File: src/rtl/bus_master_if.sv
// Bus master interface: turns one CPU load/store into a request/grant/strobe/ready bus cycle.
// Optional ready timeout abort is enabled by defining BUS_TIMEOUT_EN.
module bus_master_if #(
   parameter int TIMEOUT_CYCLES = 16
) (
   input  logic        clk,
   input  logic        reset_,
   input  logic        cpu_req,
   input  logic        cpu_rw,
   input  logic [29:0] cpu_addr,
   input  logic [31:0] cpu_wr_data,
   output logic [31:0] cpu_rd_data,
   output logic        cpu_busy,
   output logic        cpu_done,
   output logic        cpu_err,
   output logic        bus_req_,
   input  logic        bus_grnt_,
   output logic [29:0] bus_addr,
   output logic        bus_as_,
   output logic        bus_rw,
   output logic [31:0] bus_wr_data,
   input  logic [31:0] bus_rd_data,
   input  logic        bus_rdy_
);

   localparam logic READ = 1'b1;

   if (TIMEOUT_CYCLES < 1 || TIMEOUT_CYCLES > 255) begin : g_bad_timeout
      $error("TIMEOUT_CYCLES must be in 1..255");
   end

   typedef enum logic [1:0] {ST_IDLE, ST_REQ, ST_ACCESS, ST_WAIT} state_t;

   state_t      state, state_nx;
   logic        bus_req_nx, bus_as_nx, bus_rw_nx, cpu_done_nx;
   logic [29:0] bus_addr_nx;
   logic [31:0] bus_wr_data_nx, cpu_rd_data_nx;

`ifdef BUS_TIMEOUT_EN
   localparam logic [7:0] TO_LAST = 8'(TIMEOUT_CYCLES - 1);
   logic [7:0] to_cnt, to_cnt_nx;
   logic       cpu_err_nx;
`else
   assign cpu_err = 1'b0;
`endif

   assign cpu_busy = (state != ST_IDLE);

   always_comb begin
      state_nx       = state;
      bus_req_nx     = bus_req_;
      bus_as_nx      = 1'b1;   // strobe is only ever low for the single ACCESS cycle
      bus_rw_nx      = bus_rw;
      bus_addr_nx    = bus_addr;
      bus_wr_data_nx = bus_wr_data;
      cpu_rd_data_nx = cpu_rd_data;
      cpu_done_nx    = 1'b0;
`ifdef BUS_TIMEOUT_EN
      to_cnt_nx      = to_cnt;
      cpu_err_nx     = 1'b0;
`endif
      case (state)
         ST_IDLE: begin
            if (cpu_req) begin
               bus_addr_nx    = cpu_addr;
               bus_rw_nx      = cpu_rw;
               bus_wr_data_nx = cpu_wr_data;
               bus_req_nx     = 1'b0;
               state_nx       = ST_REQ;
            end
         end
         ST_REQ: begin
            if (!bus_grnt_) begin
               bus_as_nx = 1'b0;
               state_nx  = ST_ACCESS;
`ifdef BUS_TIMEOUT_EN
               to_cnt_nx = 8'd0;
`endif
            end
         end
         ST_ACCESS, ST_WAIT: begin
            if (!bus_rdy_) begin
               state_nx    = ST_IDLE;
               bus_req_nx  = 1'b1;
               cpu_done_nx = 1'b1;
               if (bus_rw == READ) cpu_rd_data_nx = bus_rd_data;
            end else begin
               state_nx = ST_WAIT;
`ifdef BUS_TIMEOUT_EN
               to_cnt_nx = to_cnt + 8'd1;
               if (to_cnt == TO_LAST) begin
                  state_nx       = ST_IDLE;
                  bus_req_nx     = 1'b1;
                  cpu_done_nx    = 1'b1;
                  cpu_err_nx     = 1'b1;
                  cpu_rd_data_nx = 32'd0;
               end
`endif
            end
         end
         default: state_nx = ST_IDLE;
      endcase
   end

   always_ff @(posedge clk) begin
      if (!reset_) begin
         state       <= ST_IDLE;
         bus_req_    <= 1'b1;
         bus_as_     <= 1'b1;
         bus_rw      <= READ;
         bus_addr    <= 30'd0;
         bus_wr_data <= 32'd0;
         cpu_rd_data <= 32'd0;
         cpu_done    <= 1'b0;
`ifdef BUS_TIMEOUT_EN
         cpu_err     <= 1'b0;
         to_cnt      <= 8'd0;
`endif
      end else begin
         state       <= state_nx;
         bus_req_    <= bus_req_nx;
         bus_as_     <= bus_as_nx;
         bus_rw      <= bus_rw_nx;
         bus_addr    <= bus_addr_nx;
         bus_wr_data <= bus_wr_data_nx;
         cpu_rd_data <= cpu_rd_data_nx;
         cpu_done    <= cpu_done_nx;
`ifdef BUS_TIMEOUT_EN
         cpu_err     <= cpu_err_nx;
         to_cnt      <= to_cnt_nx;
`endif
      end
   end

endmodule

File: config.mk
export PLATFORM = ihp-sg13g2
export DESIGN_NAME = bus_master_if
export DESIGN_NICKNAME = d
export VERILOG_FILES = /design/src/rtl/bus_master_if.sv
export SDC_FILE = /design/constraint.sdc
export NUM_CORES = 1
export LEC_CHECK = 0
export BUFFER_PORTS_ARGS = -buffer_cell sg13g2_buf_2
export CAP_MARGIN = 10
export CORE_MARGIN = 22
export CORE_UTILIZATION = 49
export CTS_CLUSTER_DIAMETER = 30
export DETAILED_ROUTE_END_ITERATION = 10
export PLACE_DENSITY = 0.81
export SKIP_CTS_REPAIR_TIMING = 1
export SLEW_MARGIN = 25
export SYNTH_ARGS = -nofsm -noshare
export SYNTH_HDL_FRONTEND = slang
export SYNTH_SLANG_ARGS = --single-unit
File: constraint.sdc
create_clock -name clk -period 1.08 [get_ports clk]
set_clock_uncertainty 0.05 [all_clocks]
set_input_delay 0.216 -clock clk [delete_from_list [all_inputs] [get_ports clk]]
set_output_delay 0.216 -clock clk [all_outputs]
set_load 0.01 [all_outputs]
==> results.md <==
- Max-fanout violation count: 1
- Die Area: 30000 um2
- Status: complete, but fails checks
- CP Launch Type: flop
- Netlist Area Pre-Place: 8180 um2
- Slew Limit Fails: 0
- I/O Pins: 200
- Area of the core: 16000 um2
- DR DRC count: 0
- H-tree Lvls: 4
- Final setup margin: -0.0626 ns
- CTS Buf Count: 17
- Die H: 173 um
- Row cnt: 33
- Final count of negative-setup-slack endpoints: 2
- Post-Layout Cell Count: 845
- Register area share after synthesis: ~60%
- Crit-path max FO: 4
- Worst slew margin: between 90% and 100%
- Max Clock Freq: a little under 0.9 GHz
- Final ANT Viol Nets: 0
- WS Path Type: flop to output pin
- Detail Placement HPWL: ~18000 um
- Via-per-instance ratio: roughly 5.3
- Cell variety after synth: 22
- Max clock buf depth: 2
- Fraction of layout cells with a size suffix above 1: 30.3%
- TAP cells: 0
- Starting DRC count in detailed routing: 220
- Gr usage total: a little under a tenth
- Die W: around 170 um
- Starting density of the core: 51.0%
- CTS tree: built
- FILL cells: about 720
- Vias: around 4.5k
- VDD IR max: roughly 15000 uV
- ANT cells: 0
- Post-Route WL: ~22000 um
- Flops & latches, synth: 100
- RSZ-0062 raised after global routing: yes
- Congestion Overflow GR: 0
- Initial antenna violation count: 0
- Failing checks: max-fanout violations, negative setup slack
- Period minus WS final: about 1.1 ns
- Syn Area/Cell: 18.0 um2
- Crit. End Element: output pin
- Area leader, netlist: dfrbpq_1
- Vias in the first global route: 4467
- Final hold vios: 0
- Placed insts: just under 800
- Tightest Pin Transition: around 0.18 ns
- Maxcap violations: 0
- Required time worst endpoint: ~0.81 ns
- Yosys top cell area share: 59.9%
- Total power: between 8 and 9 mW
- Top cells by area, synth: dfrbpq_1 60%, nand3_1 11%, a21oi_1 11%
- Clock root cell: buf_4
- Final Wtd Congestion: roughly 0.59
- Yosys warning total: 1
- # nets final: between 900 and 1k
- DR WL/cell: about 26 um
- I/O Buffers: around 200
- Global-route wire length before repair: approximately 31000 um
- Layout Utilization: around three quarters
- P_leak: 349 nW
- CTS Sinks: 100
- Hold slack: roughly 0.006 ns
- Drt pass-1 iters: 6
- PwrDens: just over 700 nW/um2
- Hold Path Class: input port to flop
- Mapped Cells: 455
- Area growth from synthesis to layout: 44.3%
- Pre-CTS setup slack: -0.0405 ns
- Crit path DAT: about 0.88 ns
- Largest net degree at the start of global routing: 17
- Final period util: 106%
- Worst-path clk slew: approximately 0.040 ns
- Worst-Skew Late Latency: 0.33 ns
[cell type report]
type	instances	area, um2	area share [%]
clock inverters	12	65.3	0.554
clock buffers	17	392	3.32
multi-input cells	300	2670	22.6
tie cells	101	733	6.21
repair buffers	312	3010	25.5
inverters	3	21.8	0.185
flip-flops and latches	100	4900	41.5
[flip-flops by register name, indices dropped and copies added, names as in the netlist]
signal and flops:
bus_addr 30, state 2, bus_wr_data 32, cpu_rd_data 32
cpu_done 1, bus_as_ 1, bus_rw 1, bus_req_ 1
[cells in the mapped netlist]
| library cell | number |
|---|---|
| or3_1 | 1 |
| buf_1 | 19 |
| nor2b_1 | 1 |
| nor2_2 | 1 |
| tielo | 1 |
| and2_1 | 2 |
| or2_1 | 1 |
| nor3_1 | 1 |
| inv_1 | 2 |
| nand3_1 | 96 |
| tiehi | 1 |
| o21ai_1 | 65 |
| inv_4 | 1 |
| nand2_1 | 33 |
| buf_2 | 19 |
| a21oi_1 | 95 |
| nand2b_1 | 1 |
| nor2_1 | 2 |
| dfrbpq_1 | 100 |
| buf_4 | 2 |
| buf_8 | 10 |
| nand3b_1 | 1 |
[metrics by stage]
stage / cell area (um2) / TNS [ns]
floorplan: 8900 / 0
global placement: 10900 / 0
detailed placement: 10900 / -0.217
CTS: 11300 / -0.626
global route: 11800 / -1.37
finish: 11800 / -0.0730
[cell families after synthesis]
group	share of synthesized area, %
flops	59.9
buf+inv	7.30
simple gates	14.9
compound gates	17.8
other cells	0.178
[worst max-delay path, stage by stage, from the launching register on]
cell and delay, ns:
dfrbpq_2 0.19, nor2_2 0.10, inv_4 0.05, buf_8 0.08
buf_16 0.07, buf_16 0.07
[layer usage]
metal | track usage, % | up-vias | wire, um
Metal1 | - | 2350 | -
Metal2 | 24.5 | 2052 | 12300
Metal4 | 0 | 0 | 505
Metal5 | 0 | - | 0
Metal3 | 13.5 | 90 | 8840
[path summary, 6_finish.rpt]
kind / from / end / slack, ns / cells past startpoint
hold / removal: cpu_addr[6] / bus_addr[6] / 0.006 / 3
hold reg to reg: cpu_rd_data[24] / cpu_rd_data[24] / 0.24 / 2
setup / recovery: state[0] / cpu_busy / -0.06 / 5
setup reg to reg: state[0] / bus_wr_data[4] / -0.01 / 7
[layout by cell type (no fill, tap or decap), types with 14 or more instances in the layout]
cell           count
inv_1             14
buf_8             21
tiehi            100
o21ai_1           65
dfrbpq_1          99
buf_2            222
nand3_1           96
a21oi_1           95
dlygate4sd3_1     16
buf_1             61
nand2_1           33
[report_power, final]
part / internal, mW / switching, mW
registers: 5.23 / 0.0663
logic: 0.451 / 0.521
clock network: 1.15 / 0.911
Note: power is estimated with default switching activity, not from simulation.
